===== config.mk =====
export PLATFORM = ihp-sg13g2
export DESIGN_NAME = morse_message_sequencer
export DESIGN_NICKNAME = d
export VERILOG_FILES = /design/src/rtl/morse_message_sequencer.sv
export SDC_FILE = /design/constraint.sdc
export NUM_CORES = 1
export LEC_CHECK = 0
export ABC_AREA = 1
export BUFFER_PORTS_ARGS = -buffer_cell sg13g2_buf_4
export CAP_MARGIN = 20
export CORE_ASPECT_RATIO = 1.5
export CORE_UTILIZATION = 59
export CTS_BUF_LIST = sg13g2_buf_16
export DETAILED_ROUTE_END_ITERATION = 6
export PLACE_DENSITY_LB_ADDON = 0.1
export SYNTH_ARGS = -nofsm -noshare
export SYNTH_HDL_FRONTEND = slang
export SYNTH_SLANG_ARGS = --single-unit

===== constraint.sdc =====
create_clock -name ClockIn -period 1.8 [get_ports ClockIn]
set_input_delay 0.54 -clock ClockIn [delete_from_list [all_inputs] [get_ports ClockIn]]
set_output_delay 0.54 -clock ClockIn [all_outputs]
set_load 0.05 [all_outputs]

===== src/rtl/morse_message_sequencer.sv =====
// -----------------------------------------------------------------------------
// morse_message_sequencer
//
// Queues up to four 3-bit letter codes (A..H) and plays each one out as a
// 12-bit Morse pattern, MSB first. Each pattern bit is held for TICK_LEN
// clock cycles. After each letter, GAP_TICKS ticks of zeros follow.
//
// Ports
//   ClockIn      in   sole clock, rising edge
//   Reset        in   asynchronous, active-high
//   LetterValid  in   producer offers Letter this cycle
//   Letter       in   [2:0] letter code, 0..7 = A..H
//   LetterReady  out  queue can accept (FifoCount < 4)
//   Abort        in   synchronous flush of the queue and of the current letter
//   DotDashOut   out  registered Morse level
//   NewBitOut    out  one-cycle pulse on the first cycle of each new symbol
//   Busy         out  high whenever the FSM is not IDLE
//   FifoCount    out  [2:0] number of queued letters, 0..4
//   Done         out  one-cycle pulse when the queue drains back to IDLE
//   StateDebug   out  [1:0] current FSM state, for observation only
//
// Handshake: a letter transfers on a rising edge where LetterValid=1,
// LetterReady=1 and Abort=0. LetterReady depends only on registered state,
// so the producer may hold LetterValid and Letter stable until it sees the
// transfer. An offer while full is ignored.
// -----------------------------------------------------------------------------
module morse_message_sequencer #(
  parameter int CLOCK_FREQUENCY = 500,
  parameter int GAP_TICKS       = 2
) (
  input  logic       ClockIn,
  input  logic       Reset,
  input  logic       LetterValid,
  input  logic [2:0] Letter,
  output logic       LetterReady,
  input  logic       Abort,
  output logic       DotDashOut,
  output logic       NewBitOut,
  output logic       Busy,
  output logic [2:0] FifoCount,
  output logic       Done,
  output logic [1:0] StateDebug
);

  localparam int FIFO_DEPTH = 4;
  localparam int TICK_LEN   = CLOCK_FREQUENCY / 2;
  localparam int TICK_W     = $clog2(CLOCK_FREQUENCY);
  localparam logic [TICK_W-1:0] TICK_LAST = TICK_W'(TICK_LEN - 1);
  // In GAP the bit counter is reused to count gap ticks.
  localparam logic [3:0] GAP_LAST = (GAP_TICKS > 0) ? 4'(GAP_TICKS - 1) : 4'd0;

  typedef enum logic [1:0] {
    S_IDLE = 2'd0,
    S_LOAD = 2'd1,
    S_SEND = 2'd2,
    S_GAP  = 2'd3
  } state_t;

  state_t      state_q, state_d;
  logic [2:0]  fifo_q [FIFO_DEPTH];
  logic [1:0]  wr_ptr_q, wr_ptr_d;
  logic [1:0]  rd_ptr_q, rd_ptr_d;
  logic [2:0]  count_q, count_d;
  logic [11:0] shift_q, shift_d;
  logic [3:0]  bit_cnt_q, bit_cnt_d;
  logic [TICK_W-1:0] tick_cnt_q, tick_cnt_d;
  logic        dot_q, dot_d;
  logic        new_bit_q, new_bit_d;
  logic        done_q, done_d;

  logic        push;
  logic        pop;
  logic        tick;

  function automatic logic [11:0] pattern_of(input logic [2:0] code);
    case (code)
      3'd0:    pattern_of = 12'b1011_1000_0000; // A
      3'd1:    pattern_of = 12'b1110_1010_1000; // B
      3'd2:    pattern_of = 12'b1110_1011_1010; // C
      3'd3:    pattern_of = 12'b1110_1010_0000; // D
      3'd4:    pattern_of = 12'b1000_0000_0000; // E
      3'd5:    pattern_of = 12'b1010_1110_1000; // F
      3'd6:    pattern_of = 12'b1110_1110_1000; // G
      default: pattern_of = 12'b1010_1010_0000; // H
    endcase
  endfunction

  assign LetterReady = (count_q < 3'(FIFO_DEPTH));
  assign push        = LetterValid && LetterReady && !Abort;
  assign tick        = (tick_cnt_q == '0);

  always_comb begin
    state_d    = state_q;
    wr_ptr_d   = wr_ptr_q;
    rd_ptr_d   = rd_ptr_q;
    count_d    = count_q;
    shift_d    = shift_q;
    bit_cnt_d  = bit_cnt_q;
    tick_cnt_d = tick_cnt_q;
    dot_d      = 1'b0;
    new_bit_d  = 1'b0;
    done_d     = 1'b0;
    pop        = 1'b0;

    case (state_q)
      S_IDLE: begin
        if (count_q != 3'd0) state_d = S_LOAD;
      end
      S_LOAD: begin
        pop        = 1'b1;
        shift_d    = pattern_of(fifo_q[rd_ptr_q]);
        bit_cnt_d  = 4'd0;
        tick_cnt_d = TICK_LAST;
        new_bit_d  = 1'b1;
        state_d    = S_SEND;
      end
      S_SEND: begin
        if (tick) begin
          tick_cnt_d = TICK_LAST;
          shift_d    = {shift_q[10:0], 1'b0};
          if (bit_cnt_q == 4'd11) begin
            bit_cnt_d = 4'd0;
            if (GAP_TICKS > 0) begin
              state_d = S_GAP;
            end else if (count_q != 3'd0) begin
              state_d = S_LOAD;
            end else begin
              state_d = S_IDLE;
              done_d  = 1'b1;
            end
          end else begin
            bit_cnt_d = bit_cnt_q + 4'd1;
            new_bit_d = 1'b1;
          end
        end else begin
          tick_cnt_d = tick_cnt_q - 1'b1;
        end
      end
      S_GAP: begin
        if (tick) begin
          tick_cnt_d = TICK_LAST;
          if (bit_cnt_q == GAP_LAST) begin
            bit_cnt_d = 4'd0;
            if (count_q != 3'd0) begin
              state_d = S_LOAD;
            end else begin
              state_d = S_IDLE;
              done_d  = 1'b1;
            end
          end else begin
            bit_cnt_d = bit_cnt_q + 4'd1;
          end
        end else begin
          tick_cnt_d = tick_cnt_q - 1'b1;
        end
      end
      default: state_d = S_IDLE;
    endcase

    // Queue bookkeeping; simultaneous push and pop leave the count unchanged.
    if (push) wr_ptr_d = wr_ptr_q + 2'd1;
    if (pop)  rd_ptr_d = rd_ptr_q + 2'd1;
    if (push && !pop)      count_d = count_q + 3'd1;
    else if (!push && pop) count_d = count_q - 3'd1;

    // Output level follows the MSB of the register being shifted out.
    dot_d = (state_d == S_SEND) ? shift_d[11] : 1'b0;

    // Abort wins over everything, including a same-cycle push.
    if (Abort) begin
      state_d    = S_IDLE;
      wr_ptr_d   = 2'd0;
      rd_ptr_d   = 2'd0;
      count_d    = 3'd0;
      shift_d    = 12'd0;
      bit_cnt_d  = 4'd0;
      tick_cnt_d = '0;
      dot_d      = 1'b0;
      new_bit_d  = 1'b0;
      done_d     = 1'b0;
    end
  end

  always_ff @(posedge ClockIn or posedge Reset) begin
    if (Reset) begin
      state_q    <= S_IDLE;
      wr_ptr_q   <= 2'd0;
      rd_ptr_q   <= 2'd0;
      count_q    <= 3'd0;
      shift_q    <= 12'd0;
      bit_cnt_q  <= 4'd0;
      tick_cnt_q <= '0;
      dot_q      <= 1'b0;
      new_bit_q  <= 1'b0;
      done_q     <= 1'b0;
      for (int i = 0; i < FIFO_DEPTH; i++) fifo_q[i] <= 3'd0;
    end else begin
      state_q    <= state_d;
      wr_ptr_q   <= wr_ptr_d;
      rd_ptr_q   <= rd_ptr_d;
      count_q    <= count_d;
      shift_q    <= shift_d;
      bit_cnt_q  <= bit_cnt_d;
      tick_cnt_q <= tick_cnt_d;
      dot_q      <= dot_d;
      new_bit_q  <= new_bit_d;
      done_q     <= done_d;
      if (push) fifo_q[wr_ptr_q] <= Letter;
    end
  end

  assign DotDashOut = dot_q;
  assign NewBitOut  = new_bit_q;
  assign Done       = done_q;
  assign Busy       = (state_q != S_IDLE);
  assign FifoCount  = count_q;
  assign StateDebug = state_q;

endmodule


===== ihp-sg13g2_excerpts/config.mk =====
# Some lines of ihp-sg13g2/config.mk
# The design's config.mk overrides what is set with ?=.
export DONT_USE_CELLS += \
sg13g2_lgcp_1 \
sg13g2_sighold \
sg13g2_slgcp_1 \
sg13g2_dfrbp_2
export IO_PLACER_V ?= Metal2
export IO_PLACER_H ?= Metal3
export CORE_MARGIN ?= 17.5
export PLACE_DENSITY ?= 0.65
export MIN_ROUTING_LAYER    ?= Metal2
export MAX_ROUTING_LAYER    ?= Metal5

===== ihp-sg13g2_excerpts/tech.lef =====
# Some lines of ihp-sg13g2/lef/sg13g2_tech.lef
LAYER Metal1
  TYPE ROUTING ;
  DIRECTION HORIZONTAL ;
  PITCH 0.42 ;
  WIDTH 0.16 ;
END Metal1
LAYER Metal2
  TYPE ROUTING ;
  DIRECTION VERTICAL ;
  PITCH 0.48 ;
  WIDTH 0.20 ;
END Metal2
LAYER Metal3
  TYPE ROUTING ;
  DIRECTION HORIZONTAL ;
  PITCH 0.42 ;
  WIDTH 0.20 ;
END Metal3
LAYER Metal4
  TYPE ROUTING ;
  DIRECTION VERTICAL ;
  PITCH 0.48 ;
  WIDTH 0.20 ;
END Metal4
LAYER Metal5
  TYPE ROUTING ;
  DIRECTION HORIZONTAL ;
  PITCH 0.42 ;
  WIDTH 0.20 ;
END Metal5
# Some lines of ihp-sg13g2/lef/sg13g2_stdcell.lef
SITE CoreSite
  CLASS CORE ;
  SIZE 0.48 BY 3.78 ;
END CoreSite

===== ihp-sg13g2_excerpts/setRC.tcl =====
# Some lines of ihp-sg13g2/setRC.tcl
# Resistance in kohm and capacitance in pF, per um of wire. Final timing uses extracted values instead.
set_layer_rc -layer Metal2 -resistance 2.53519E-03 -capacitance 1.69121E-04
set_layer_rc -layer Metal3 -resistance 1.54329E-03 -capacitance 1.82832E-04
set_layer_rc -layer Metal4 -resistance 6.31424E-04 -capacitance 1.66454E-04
set_layer_rc -layer Metal5 -resistance 6.84051E-04 -capacitance 8.57431E-05
set_wire_rc -signal -resistance 2.07259E-03 -capacitance 1.73072E-04
set_wire_rc -clock -resistance 2.48603E-03 -capacitance 1.44812E-04

===== ihp-sg13g2_excerpts/cells.lib =====
/* An excerpt, not the whole library; the values are those that the flow read. It holds, for a
   selection of cell families, the type with the most instances after synthesis of run 1. It also
   covers part of the worst setup path after layout of run 1. Some of that path's arcs have their
   delay table, with only the index points near the path's slews and loads. Everything else is left
   out. */
/* ihp-sg13g2/lib/sg13g2_stdcell_typ_1p20V_25C.lib */
library (sg13g2_stdcell_typ_1p20V_25C) {
  delay_model : table_lookup;
  capacitive_load_unit (1,pf);
  leakage_power_unit : "1pW";
  time_unit : "1ns";
  voltage_unit : "1V";
  nom_temperature : 25;
  nom_voltage : 1.2;
  operating_conditions (sg13g2_stdcell_typ_1p20V_25C) {
    process : 1;
    temperature : 25;
    voltage : 1.2;
  }
  lu_table_template (TIMING_DELAY_7x7ds1) {
    variable_1 : input_net_transition;
    variable_2 : total_output_net_capacitance;
  }
  cell (sg13g2_buf_1) {
    area : 7.2576;
    pin (X) {
      direction : "output";
      function : "A";
      max_capacitance : 0.3;
      timing () {
        related_pin : "A";
        timing_sense : positive_unate;
        timing_type : combinational;
        cell_rise (TIMING_DELAY_7x7ds1) {
          index_1 ("0.0966, 0.174");
          index_2 ("0.001, 0.0234");
          values ( \
            "0.0829743, 0.149228", \
            "0.103788, 0.170779" \
          );
        }
      }
    }
    pin (A) {
      direction : "input";
      capacitance : 0.00226339;
    }
  }
  cell (sg13g2_buf_4) {
    area : 14.5152;
    pin (X) {
      direction : "output";
      function : "A";
      max_capacitance : 1.2;
      timing () {
        related_pin : "A";
        timing_sense : positive_unate;
        timing_type : combinational;
        cell_rise (TIMING_DELAY_7x7ds1) {
          index_1 ("0.0186, 0.0966, 0.174");
          index_2 ("0.001, 0.0936");
          values ( \
            "0.0708627, 0.146472", \
            "0.112562, 0.189354", \
            "0.142069, 0.221334" \
          );
        }
      }
    }
    pin (A) {
      direction : "input";
      capacitance : 0.00370215;
    }
  }
  cell (sg13g2_dfrbpq_1) {
    area : 48.9888;
    cell_leakage_power : 510.516;
    pin (Q) {
      direction : "output";
      function : "IQ";
      max_capacitance : 0.3;
      timing () {
        related_pin : "CLK";
        timing_sense : non_unate;
        timing_type : rising_edge;
        cell_rise (TIMING_DELAY_7x7ds1) {
          index_1 ("0.0186, 0.0966, 0.174");
          index_2 ("0.0234, 0.039, 0.0648");
          values ( \
            "0.221556, 0.264872, 0.336742", \
            "0.259702, 0.303134, 0.374646", \
            "0.28525, 0.328671, 0.400172" \
          );
        }
      }
    }
    pin (CLK) {
      direction : "input";
      capacitance : 0.00276968;
    }
    pin (D) {
      direction : "input";
      capacitance : 0.00141962;
    }
    pin (RESET_B) {
      direction : "input";
      capacitance : 0.00508666;
    }
    ff (IQ,IQN) {
      clear : "RESET_B'";
      clocked_on : "CLK";
      next_state : "D";
    }
  }
  cell (sg13g2_inv_1) {
    area : 5.4432;
    cell_leakage_power : 63.0032;
    pin (Y) {
      direction : "output";
      function : "!(A)";
      max_capacitance : 0.3;
      timing () {
        related_pin : "A";
        timing_sense : negative_unate;
        timing_type : combinational;
        cell_rise (TIMING_DELAY_7x7ds1) {
          index_1 ("0.0186, 0.0966");
          index_2 ("0.001, 0.0234, 0.039, 0.0648");
          values ( \
            "0.0205647, 0.0848969, 0.128137, 0.199515", \
            "0.0398334, 0.127379, 0.172342, 0.243951" \
          );
        }
      }
    }
    pin (A) {
      direction : "input";
      capacitance : 0.00286745;
    }
  }
  cell (sg13g2_nand2_1) {
    area : 7.2576;
    cell_leakage_power : 81.2456;
    pin (Y) {
      direction : "output";
      function : "!(A*B)";
      max_capacitance : 0.3;
    }
    pin (A) {
      direction : "input";
      capacitance : 0.00288593;
    }
    pin (B) {
      direction : "input";
      capacitance : 0.00297812;
    }
  }
  cell (sg13g2_nor2_1) {
    area : 7.2576;
    cell_leakage_power : 82.9235;
    pin (Y) {
      direction : "output";
      function : "!(A+B)";
      max_capacitance : 0.3;
      timing () {
        related_pin : "A";
        timing_sense : negative_unate;
        timing_type : combinational;
        cell_fall (TIMING_DELAY_7x7ds1) {
          index_1 ("0.0186, 0.0966, 0.174");
          index_2 ("0.001, 0.0234");
          values ( \
            "0.025147, 0.0766595", \
            "0.0514367, 0.123247", \
            "0.0665129, 0.158645" \
          );
        }
      }
    }
    pin (A) {
      direction : "input";
      capacitance : 0.00304068;
    }
    pin (B) {
      direction : "input";
      capacitance : 0.00291906;
    }
  }
  cell (sg13g2_o21ai_1) {
    area : 9.072;
    cell_leakage_power : 126.64;
    pin (Y) {
      direction : "output";
      function : "!((A1+A2)*B1)";
      max_capacitance : 0.3;
    }
    pin (A1) {
      direction : "input";
      capacitance : 0.00337155;
    }
    pin (A2) {
      direction : "input";
      capacitance : 0.0033406;
    }
    pin (B1) {
      direction : "input";
      capacitance : 0.00320963;
    }
  }
}

# Yosys cells after proc, flatten, opt, wreduce, memory -nomap -nowiden
# Index checks and enable logic that the tools add are counted.
dict set report classes {
  div 0
  n_lt_le_gt_ge 4
  n_mul 0
  n_addsub 6
  n_eq_ne 14
  mux 46
  n_reduce_logical 22
  bitwise_logic 2
  shifts 0
}
# operator count
set ops {}
lappend ops {{11-bit case mux with 7 select lines} 1}
lappend ops {{12-bit two-way mux} 2}
lappend ops {{12-bit case mux with 2 select lines} 1}
lappend ops {{2-bit two-way mux} 10}
lappend ops {{4-bit two-way mux} 5}
lappend ops {{3-bit two-way mux} 6}
lappend ops {{9-bit two-way mux} 2}
lappend ops {{9-bit case mux with 2 select lines} 1}
lappend ops {{12-bit bitwise mux} 1}
lappend ops {{1-bit two-way mux} 12}
lappend ops {{4-bit case mux with 3 select lines} 1}
lappend ops {{3-bit nonzero test} 4}
lappend ops {{3-bit equality test (second input constant)} 3}
lappend ops {{9-bit logical NOT} 1}
lappend ops {{9-bit by 1-bit subtractor with 9-bit output (second input constant)} 1}
lappend ops {{2-bit case mux with 4 select lines} 1}
lappend ops {{3-bit binary-select mux with 2-bit select} 1}
lappend ops {{3-bit demux with 2-bit select} 1}
lappend ops {{2-bit equality test (second input constant)} 3}
lappend ops {{3-bit by 2-bit equality test with 1-bit output (second input constant)} 2}
lappend ops {{3-bit >= comparator (second input constant)} 2}
lappend ops {{3-bit != test (second input constant)} 2}
lappend ops {{2-bit NOT with 3-bit output} 2}
lappend ops {{2-bit nonzero test} 3}
lappend ops {{19 further kinds} 26}
dict set report totals {
  reg_bits 49
  latch_bits 0
  rom_bits 0
  ramBits 0
  input_bits 7
  elab_cells 109
  output_inout_bits 10
  mem_count 0
}

# Longest topological paths before layout
# Gate-level depths: netlist of run 1.
dict set report depth {
  depth_word 9
  mapped_depth 11
  ltp_nobuf 11
}

# Least setup slack after synthesis of run 1
# OpenSTA, ideal clock, no wires.
dict set report synth_timing {
  path_type {input port to flip-flop}
  from {in Abort}
  to {reg count_q[2], in the netlist FifoCount[2]}
  cell_stages 9
  setup_ns 0.132
  path_buffers 1
  setup_slack_ns 0.393
  t_required_ns 1.668
  arrival_time_ns 1.274
  path_cell_list {buf_4 nor2_2 nand2_1 xnor2_1 nor2_1 a21oi_1 o21ai_1 nand2_1 o21ai_1}
}
dict set report synth_via {
  elab_chain_cells 5
  word_cells_on_any_way 8
  classes_between {mux: 2; reduce/logical: 6}
}
# item line_no
set synth_rtl {}
lappend synth_rtl {{start: declaration} 36} ;# input logic Abort,
lappend synth_rtl {{1-bit logical NOT} 89} ;# assign push = LetterValid && LetterReady && !Abort;
lappend synth_rtl {{1-bit logical AND} 89}
lappend synth_rtl {{1-bit logical AND / 1-bit logical NOT (equally long branches)} {163, 164}}
lappend synth_rtl {{3-bit two-way mux / 1-bit logical AND (equally long branches)} {163, 164}}
lappend synth_rtl {{3-bit two-way mux / 3-bit nonzero test (equally long branches)} -}
lappend synth_rtl {{end signal: assignment} 201} ;# count_q <= count_d;
lappend synth_rtl {{end: declaration} 63} ;# logic [2:0] count_q, count_d;
# Several ways; a longest one is shown, not always the timed one.
# A chain may end at the register's enable or synchronous reset.

# Worst setup path in the final report of run 1
dict set report layout_timing {
  from {reg state_q[1], in the netlist StateDebug[1]}
  to {out Busy}
}
dict set report layout_via {
  elab_chain_cells 1
}
# item line_no
set layout_rtl {}
lappend layout_rtl {{start: declaration} 59} ;# state_t state_q, state_d;
lappend layout_rtl {{start signal: assignment} 198} ;# state_q <= state_d;
lappend layout_rtl {{2-bit nonzero test} 215} ;# assign Busy = (state_q != S_IDLE);
lappend layout_rtl {{end: declaration} 39} ;# output logic Busy,
# No other way between the ends.

# Use of the excerpt's cells after synthesis of run 1
# cell count area_um2
set synth_cells_by_type {}
lappend synth_cells_by_type {nand2_1 55 399.2}
lappend synth_cells_by_type {o21ai_1 50 453.6}
lappend synth_cells_by_type {dfrbpq_1 48 2351.5}
lappend synth_cells_by_type {inv_1 45 244.9}
lappend synth_cells_by_type {nor2_1 19 137.9}
lappend synth_cells_by_type {buf_1 4 29.0}
lappend synth_cells_by_type {buf_4 3 43.5}
lappend synth_cells_by_type {{other types (17)} 75 763.8}
lappend synth_cells_by_type {total 299 4423.5}

# Slew, load and delay along the final worst setup path of run 1
# With extracted wires. A load is pins plus wire; the timer also models wire resistance, so a delay can differ from the table's value at that load.
dict set report layout_path_start {
  path_type {flip-flop to output port}
  launch_clk_at_ns 0.1598
}
# cell arc edge_in_out wire_delay_in_ns in_slew_ns fanout load_cap_pF arc_delay_ns out_arrival_ns
set layout_path_arcs {}
lappend layout_path_arcs {dfrbpq_1 {CLK to Q} {rise to rise} 0.0000 0.0214 7 0.0368 0.2597 0.4195}
lappend layout_path_arcs {buf_1 {A to X} {rise to rise} 0.0005 0.1545 4 0.0212 0.1586 0.5787}
lappend layout_path_arcs {nor2_1 {A to Y} {rise to fall} 0.0003 0.0950 3 0.0112 0.0835 0.6624}
lappend layout_path_arcs {inv_1 {A to Y} {fall to rise} 0.0001 0.0621 5 0.0242 0.1109 0.7734}
lappend layout_path_arcs {buf_4 {A to X} {rise to rise} 0.0002 0.1070 1 0.0524 0.1588 0.9324}
dict set report layout_path_end {
  arrival_time_ns 0.9332
  t_required_ns 1.2600
  setup_slack_ns 0.3268
}

==> results of run 1 <==
-- tightest hold or removal path, delay by kind of cell (launching register included) --
family | cells | cell delay, ns
compound gates | 1 | 0.04
flops | 1 | 0.18
simple gates | 1 | 0.04
-- power by group through the flow --
stage	Combinational (mW)	Clock, mW	Sequential (mW)
2_1_floorplan	0.706	0	2.10
3_3_place_gp	1.04	0	2.05
3_5_place_dp	1.06	0	2.06
4_1_cts	1.07	1.04	2.05
5_1_grt	1.19	1.08	2.07
6_report	1.07	1.03	2.04
-- flip-flops by register name, summed over array words and instances (netlist names) --
name / cells
fifo_q: 12
shift_q: 11
tick_cnt_q: 9
bit_cnt_q: 4
FifoCount: 3
StateDebug: 2
rd_ptr_q: 2
wr_ptr_q: 2
Done: 1
DotDashOut: 1
NewBitOut: 1
-- routing by layer --
metal   share of wire  GRT usage  vias up  wire (um)
Metal1              -          -     1090          -
Metal2           0.60      0.218      910       4380
Metal3           0.36     0.0942       54       2600
Metal4          0.044          0        0        321
Metal5              0          0        -          0
-- area by class of cell --
cell class	instances	area, um^2	area share
repair buffers	33	357	0.0699
flip-flops and latches	48	2350	0.460
inverters	47	263	0.0514
multi-input cells	197	1740	0.339
clock buffers	9	408	0.0798
-- worst max-delay path by stage --
stage,end,slack [ns],cells past startpoint,startpoint
finish,Busy,0.33,4,StateDebug[1]
global route,shift_q[6],0.20,9,tick_cnt_q[0]
CTS,Busy,0.32,4,StateDebug[1]
detailed placement,fifo_q[6],0.25,5,LetterValid
global placement,FifoCount[2],0.30,9,LetterValid
floorplan,Done,0.21,1,Reset
-- stage by stage --
stage	setup slack, ns	instance area [um^2]
2_1_floorplan	0.213	4420
3_3_place_gp	0.296	4710
3_5_place_dp	0.250	4710
4_1_cts	0.319	5120
5_1_grt	0.199	5120
6_report	0.327	5120
-- logic make-up (layout without fill, tap and decap cells) --
| logic type | count (synthesis) | after routing | share of synthesized area |
|---|---|---|---|
| AO/OA/AOI/OAI | 67 | 67 | 0.138 |
| AND/OR/NAND/NOR | 124 | 124 | 0.234 |
| multiplexers | 1 | 1 | 0.00410 |
| XOR/XNOR | 5 | 5 | 0.0164 |
| flip-flops | 48 | 48 | 0.532 |
| buffers and inverters | 54 | 89 | 0.0759 |
-- cell usage in the layout, fill, tap and decap left out, drive strengths merged --
| cell type | instances |
|---|---|
| nor4 | 1 |
| xnor2 | 5 |
| nand4 | 6 |
| and2 | 3 |
| mux2 | 1 |
| buf | 42 |
| a22oi | 1 |
| dfrbpq | 48 |
| a21oi | 16 |
| nor2b | 4 |
| inv | 47 |
| nand2 | 60 |
| o21ai | 50 |
| nor3 | 7 |
| nand3 | 17 |
| nor2 | 22 |
| nand3b | 1 |
| nand2b | 3 |
==> impl_metrics.json, run 1 <==
{
  "critical_path_arrival_ns": 0.93,
  "timing.rr.start": "tick_cnt_q[0]",
  "synth_cell_types": 24,
  "utilization": 0.715,
  "worstPathCellList": "buf_1, nor2_1, inv_1, buf_4",
  "drive_gt1_frac": 0.114,
  "cts_resized": 0,
  "power_frac_comb": 0.258,
  "syn_nets": 306,
  "worstRegToRegCells": 9,
  "timing.final.crit_share": 0.818,
  "drv_slew": 0,
  "crit_type": "flop to output pin",
  "cts.htree.levels": 3,
  "syn_inst": 299,
  "hold_depth": 2,
  "cp.buffers_inverters": 3,
  "syn_avg_cell_area_um2": 14.8,
  "cp_slowest_cell": "dfrbpq_1",
  "max_slew_margin": 0.884,
  "final_cells": 334,
  "critPathRequiredTime_ns": 1.26,
  "port_buffers": 16,
  "cp-start-kind": "flop",
  "hold-path-endpoint": "shift_q[2]",
  "reg2reg_setup_slack_ns": 0.37,
  "status": "complete, no violations",
  "finalPower_mw": 4.14,
  "antenna_found_initial": 0,
  "taps": 0,
  "initial_core_util": 0.618,
  "hold_viol_final": 0,
  "finalCriticalPeriod_ns": 1.47,
  "maxClockFrequency_mhz": 679,
  "drv_fanout": 0,
  "yosys-top-cells-count": "55 x nand2_1, 50 x o21ai_1, 48 x dfrbpq_1",
  "setup_tns_ns": 0,
  "pwr-share-clk": 0.249,
  "grt_max_degree": 9,
  "clock_path_buffers": 2,
  "dp.cells": 325,
  "yosysWarnings": 1,
  "cts_buffers": 9,
  "grt_pass1_vias": 1955,
  "cpPeakStageDelay_ns": 0.26,
  "nets": 343,
  "ant_nets": 0,
  "p_sw_mw": 1.15,
  "synth_seq_cells": 48,
  "wirelength_um": 7300,
  "n_fill_cell": 344,
  "die_w_um": 106,
  "pwr_density_cell_mw_per_mm2": 810,
  "vdd_drop_max_mv": 6.02,
  "numClockSinks": 48,
  "vias": 2054,
  "ys.flop_type": "dfrbpq_1",
  "setup_viol": 0,
  "yosysTopAreaCellShare": 0.532,
  "seq_power_share": 0.493,
  "crit_family": "buffers and inverters",
  "grt_use_total": 0.0744,
  "floorplan.die_area_mm2": 0.0149,
  "finClkSkew_ns": 0.00250,
  "clk_pin_slew_ns": 0.02,
  "grt_pass1_wl_um": 12000,
  "yosysMostFrequentCell": "nand2_1",
  "end_kind": "output pin",
  "max-cap-violations": 0,
  "synthTopCellsByArea": "dfrbpq_1 53%, o21ai_1 10%, nand2_1 9.0%",
  "placementRows": 27,
  "min_from": "shift_q[2]",
  "synth_top_area_cell": "dfrbpq_1",
  "min_path_type": "flop to flop",
  "drc": 0,
  "cts_setup_buffers": 0,
  "leakage_nw": 158,
  "core-area_mm2": 0.00715,
  "rsz0062_at_grt": "false",
  "rr_endpoint": "shift_q[4]",
  "gp_congestion": 0.460,
  "dpl.hpwl_um": 5550,
  "cts_root_buf": "buf_16",
  "diodes": 0,
  "globalRouteOverflowTotal": 0,
  "synth-seq-area-share": 0.532,
  "max_slew.worst_pin.slew_ns": 0.292,
  "insertion_delay_ns": 0.16,
  "wire_per_inst_um": 21.9,
  "areaGrowthSynthToFinish_pct": 15.7,
  "internal-power_mw": 3.00,
  "num_io_pins": 17,
  "switching_share": 0.276,
  "die_h_um": 141,
  "synth_area_mm2": 0.00442,
  "path_max_fanout": 7,
  "whs_ns": 0.290,
  "cts_hold_buf": 0,
  "cts_tree": "done",
  "vias_per_cell": 6.15,
  "drt_iter0_markers": 129,
  "firstDrtPassIters": 4
}
Note: power is estimated with default switching activity, not from simulation.
==> run 2, diff against run 1 <==
- ABC_AREA: 1 -> 0
- CORE_UTILIZATION: 59 -> 53
- clock period: 1.8 -> 1.21 ns (I/O delays scaled with it)
==> impl_metrics.json, run 2 <==
{
  "firstDrtPassIters": 4,
  "setup_viol": 0,
  "dpl.hpwl_um": 5370,
  "yosysWarnings": 1,
  "critPathRequiredTime_ns": 1.25,
  "areaGrowthSynthToFinish_pct": 21.6,
  "drive_gt1_frac": 0.133,
  "final_area_mm2": 0.00531,
  "cp-start-kind": "flop",
  "syn_inst": 245,
  "max-cap-violations": 0,
  "syn_avg_cell_area_um2": 17.8,
  "min_path_type": "flop to flop",
  "n_fill_cell": 398,
  "grt_pass1_vias": 1888,
  "num_io_pins": 17,
  "core-area_mm2": 0.00805,
  "gp_congestion": 0.457,
  "diodes": 0,
  "synth_area_mm2": 0.00437,
  "mostFrequentLayoutCell": "dfrbpq_1",
  "die_w_um": 109,
  "globalRouteOverflowTotal": 0,
  "vias_per_cell": 6.15,
  "finalCriticalPeriod_ns": 1.15,
  "syn_nets": 252,
  "max_slew_margin": 0.916,
  "yosysMostFrequentCell": "dfrbpq_1",
  "die_h_um": 146,
  "wirelength_um": 6980,
  "drc": 0,
  "reg_top3": "fifo_q: 12 flops, shift_q: 11 flops, tick_cnt_q: 9 flops",
  "rsz0062_at_grt": "false",
  "grt_use_total": 0.0643,
  "ys.flop_type": "dfrbpq_1",
  "synth-seq-area-share": 0.539,
  "synth_cell_types": 31,
  "cts_root_buf": "buf_16",
  "nets": 311,
  "yosysTopAreaCellShare": 0.539,
  "vdd_drop_max_mv": 9.54,
  "largest_reg_flops": 12,
  "timing.final.crit_share": 0.952,
  "layout_common_cells": "46 x dfrbpq_1, 35 x buf_1, 29 x nor2_1",
  "clk_pin_slew_ns": 0.02,
  "clock_path_buffers": 2,
  "grt_pass1_wl_um": 11400,
  "cts_hold_buf": 0,
  "drv_fanout": 0,
  "end_kind": "flop",
  "cts.htree.levels": 3,
  "regMostFlops": "fifo_q",
  "grt_max_degree": 9,
  "maxClockFrequency_mhz": 868,
  "path_max_fanout": 6,
  "leakage_nw": 203,
  "setup_tns_ns": 0,
  "crit_type": "flop to flop",
  "final_cells": 308,
  "post-place-ws_ns": 0.0392,
  "dp.cells": 290,
  "vias": 1893,
  "cts_buffers": 9,
  "max_slew.worst_pin.slew_ns": 0.210,
  "cts_tree": "done",
  "insertion_delay_ns": 0.16,
  "taps": 0,
  "placementRows": 29,
  "synth_top_area_cell": "dfrbpq_1",
  "drv_slew": 0,
  "hold_viol_final": 0,
  "synthTopCellsByArea": "dfrbpq_1 54%, mux2_1 5.0%, nor2_1 4.8%",
  "ant_nets": 0,
  "antenna_found_initial": 0,
  "yosys-top-cells-count": "48 x dfrbpq_1, 29 x nor2_1, 19 x nand2_1",
  "floorplan.die_area_mm2": 0.0159,
  "finClkSkew_ns": 0.00308,
  "wire_per_inst_um": 22.7,
  "pwr_density_cell_mw_per_mm2": 1250,
  "fin_ws_ns": 0.0576,
  "numClockSinks": 48,
  "synth_seq_cells": 48,
  "critical_path_arrival_ns": 1.19,
  "place_area_mm2": 0.00484,
  "drt_iter0_markers": 83,
  "initial_core_util": 0.542,
  "port_buffers": 16,
  "status": "complete, no violations"
}
[run 2: cell count changes after synthesis, moves of 5 or more]
cell,change
inv_1,-33
nand2_1,-36
nor2b_1,+7
mux2_1,+11
a22oi_1,+8
o21ai_1,-34
nand3_1,-8
nor2_1,+10
nand2_2,-5
[run 2: logic make-up (layout without fill, tap and decap cells)]
group | count (synthesis) | after routing | share of synthesized area
and+or+nand+nor | 108 | 108 | 0.224
buffers and inverters | 20 | 83 | 0.0308
DFF | 48 | 48 | 0.539
xor gates and xnor gates | 9 | 9 | 0.0299
muxes | 15 | 15 | 0.0761
AOI/OAI and AO/OA | 45 | 45 | 0.101
[run 2: metrics by stage]
step,total power [mW],hold WS (ns),utilization
4_1_cts,6.62,0.290,0.656
3_3_place_gp,5.02,0.278,0.602
5_1_grt,6.92,0.311,0.659
3_5_place_dp,5.03,0.280,0.602
6_report,6.61,0.285,0.659
2_1_floorplan,4.46,0.262,-
[run 2: worst paths after layout]
path                                 endpoint  depth (start not counted)           from  slack, ns
worst max register to register  StateDebug[0]                          5  tick_cnt_q[0]       0.06
worst min register to register     shift_q[8]                          2     shift_q[7]       0.28
worst min-delay path               shift_q[8]                          2     shift_q[7]       0.28
worst max-delay path            StateDebug[0]                          5  tick_cnt_q[0]       0.06
min in group asynchronous        bit_cnt_q[3]                          2          Reset       0.42
max in group asynchronous       tick_cnt_q[7]                          4          Reset       0.50
[run 2: metal layers]
| layer | global-route usage | up-vias | wire, um |
|---|---|---|---|
| Metal3 | 0.0820 | 32 | 2510 |
| Metal2 | 0.190 | 838 | 4240 |
| Metal4 | 0 | 0 | 236 |
| Metal1 | - | 1023 | - |
| Metal5 | 0 | - | 0 |
[run 2: cell type report]
class | count | area, um^2 | area share
sequential | 48 | 2360 | 0.444
clock buffer | 9 | 408 | 0.0769
timing repair buffer | 56 | 561 | 0.106
multi-input combinational | 177 | 1880 | 0.354
inverter | 12 | 70.8 | 0.0133
clock inverter | 6 | 32.7 | 0.00615
[run 2: timing repair]
item	4_1_cts	5_1_grt
gates resized for setup	0	1
endpoints found under the setup margin	0	4
setup buffers	0	3
[run 2: power breakdown]
group / total (mW) / switching [mW] / internal, mW
sequential: 3.18 / 0.293 / 2.89
combinational: 1.86 / 1.03 / 0.828
clock: 1.57 / 0.475 / 1.09
[run 2: worst max-delay path, stage by stage (launching register included)]
cell and delay (ns):
dfrbpq_1 0.21, or3_1 0.22, nor3_2 0.18, nand3_1 0.11
a221oi_1 0.17, nor2b_1 0.13
==> run 3, diff against run 2 <==
- SETUP_SLACK_MARGIN: unset -> 0.2
- SLEW_MARGIN: unset -> 20
==> impl_metrics.json, run 3 (same netlist as run 2, synthesis figures left out) <==
{
  "cts_tree": "done",
  "dp.cells": 290,
  "finClkSkew_ns": 0.00666,
  "rr_endpoint": "StateDebug[0]",
  "hold_viol_final": 0,
  "worstPathCellList": "or3_1, nor3_2, nand3_1, a221oi_1, nor2b_1",
  "max_slew_margin": 0.892,
  "numClockSinks": 48,
  "globalRouteOverflowTotal": 0,
  "place_area_mm2": 0.00491,
  "drc": 0,
  "floorplan.die_area_mm2": 0.0159,
  "cp.buffers_inverters": 0,
  "finalCriticalPeriod_ns": 1.10,
  "maxClockFrequency_mhz": 908,
  "antenna_found_initial": 0,
  "setup_viol": 0,
  "grt_pass1_vias": 1978,
  "dpl.hpwl_um": 5870,
  "clk_pin_slew_ns": 0.02,
  "cp_slowest_cell": "a221oi_1",
  "crit_family": "simple AND/OR/NAND/NOR gates",
  "die_h_um": 146,
  "final_area_mm2": 0.00575,
  "n_fill_cell": 371,
  "cts_root_buf": "buf_16",
  "core-area_mm2": 0.00805,
  "diodes": 0,
  "mostFrequentLayoutCell": "buf_1",
  "vias_per_cell": 6.25,
  "firstDrtPassIters": 4,
  "cts_buffers": 9,
  "reg_top3": "fifo_q: 12 flops, shift_q: 11 flops, tick_cnt_q: 9 flops",
  "min_from": "shift_q[7]",
  "worstRegToRegCells": 5,
  "reg2reg_setup_slack_ns": 0.11,
  "drv_slew": 0,
  "post-place-ws_ns": 0.0279,
  "cts.htree.levels": 3,
  "num_io_pins": 17,
  "hold_depth": 2,
  "hold-path-endpoint": "shift_q[8]",
  "insertion_delay_ns": 0.16,
  "crit_type": "flop to flop",
  "drv_fanout": 0,
  "end_kind": "flop",
  "max-cap-violations": 0,
  "port_buffers": 16,
  "areaGrowthSynthToFinish_pct": 31.8,
  "critical_path_arrival_ns": 1.14,
  "timing.final.crit_share": 0.910,
  "largest_reg_flops": 12,
  "nets": 335,
  "vias": 2070,
  "grt_max_degree": 9,
  "clock_path_buffers": 2,
  "regMostFlops": "fifo_q",
  "leakage_nw": 188,
  "grt_pass1_wl_um": 12900,
  "status": "complete, no violations",
  "taps": 0,
  "rsz0062_at_grt": "true",
  "cp-start-kind": "flop",
  "path_max_fanout": 5,
  "ant_nets": 0,
  "placementRows": 29,
  "timing.rr.start": "tick_cnt_q[0]",
  "vdd_drop_max_mv": 7.20,
  "setup_tns_ns": 0,
  "critPathRequiredTime_ns": 1.25,
  "min_path_type": "flop to flop",
  "fin_ws_ns": 0.109,
  "die_w_um": 109,
  "grt_use_total": 0.0738,
  "initial_core_util": 0.542,
  "wirelength_um": 8220,
  "final_cells": 331,
  "pwr_density_cell_mw_per_mm2": 1230,
  "gp_congestion": 0.472,
  "max_slew.worst_pin.slew_ns": 0.270,
  "wire_per_inst_um": 24.8,
  "drt_iter0_markers": 117,
  "layout_common_cells": "42 x buf_1, 38 x dfrbpq_1, 23 x nor2_1",
  "finalPower_mw": 7.10,
  "cpPeakStageDelay_ns": 0.21,
  "drive_gt1_frac": 0.263
}
run 3: power by group:
part / switching (mW) / internal (mW)
clock network: 0.480 / 1.09
registers: 0.306 / 2.91
logic: 1.19 / 1.12
total: 1.98 / 5.12
run 3: cell type report:
class / instances / area, um^2 / share of cell area
inverter: 12 / 78.0 / 0.0136
multi-input combinational: 177 / 1990 / 0.345
timing repair buffer: 80 / 884 / 0.154
sequential: 48 / 2370 / 0.412
clock inverter: 5 / 27.2 / 0.00473
clock buffer: 9 / 408 / 0.0710
run 3: stage by stage:
stage,hold slack [ns],utilization
after floorplan,0.266,-
after global placement,0.275,0.610
after detailed placement,0.284,0.610
after CTS,0.278,0.689
after global routing,0.298,0.715
final,0.293,0.715
run 3: worst register-to-register path, delay by kind of cell (launching register included):
kind	cells	stage delay, ns
AND/OR/NAND/NOR	4	0.56
flip-flops	1	0.20
AO/OA/AOI/OAI	1	0.21
run 3: timing repair:
action / in CTS / in global routing
gates cloned: 0 / 0
hold buffers: 0 / 0
setup buffers: 15 / 12
setup endpoints to repair: 19 / 34
pin swaps: 17 / 18
endpoints found under the hold margin: 0 / 0
gates resized for setup: 18 / 24
run 3: layer usage:
layer / share of wire / up-vias / GRT usage / wire length (um)
Metal4: 0.065 / 0 / 0.00151 / 533
Metal5: 0 / - / 0 / 0
Metal3: 0.34 / 78 / 0.0878 / 2830
Metal2: 0.59 / 923 / 0.226 / 4850
Metal1: - / 1069 / - / -
run 3: worst max-delay path by stage:
| stage | to | depth (start not counted) | slack, ns | start |
|---|---|---|---|---|
| finish | StateDebug[0] | 5 | 0.11 | tick_cnt_q[0] |
| global route | DotDashOut | 6 | 0.04 | tick_cnt_q[7] |
| CTS | DotDashOut | 6 | 0.13 | tick_cnt_q[5] |
| detailed placement | shift_q[4] | 7 | 0.03 | Abort |
| global placement | shift_q[4] | 7 | 0.02 | Abort |
| floorplan | shift_q[4] | 6 | 0.07 | Abort |
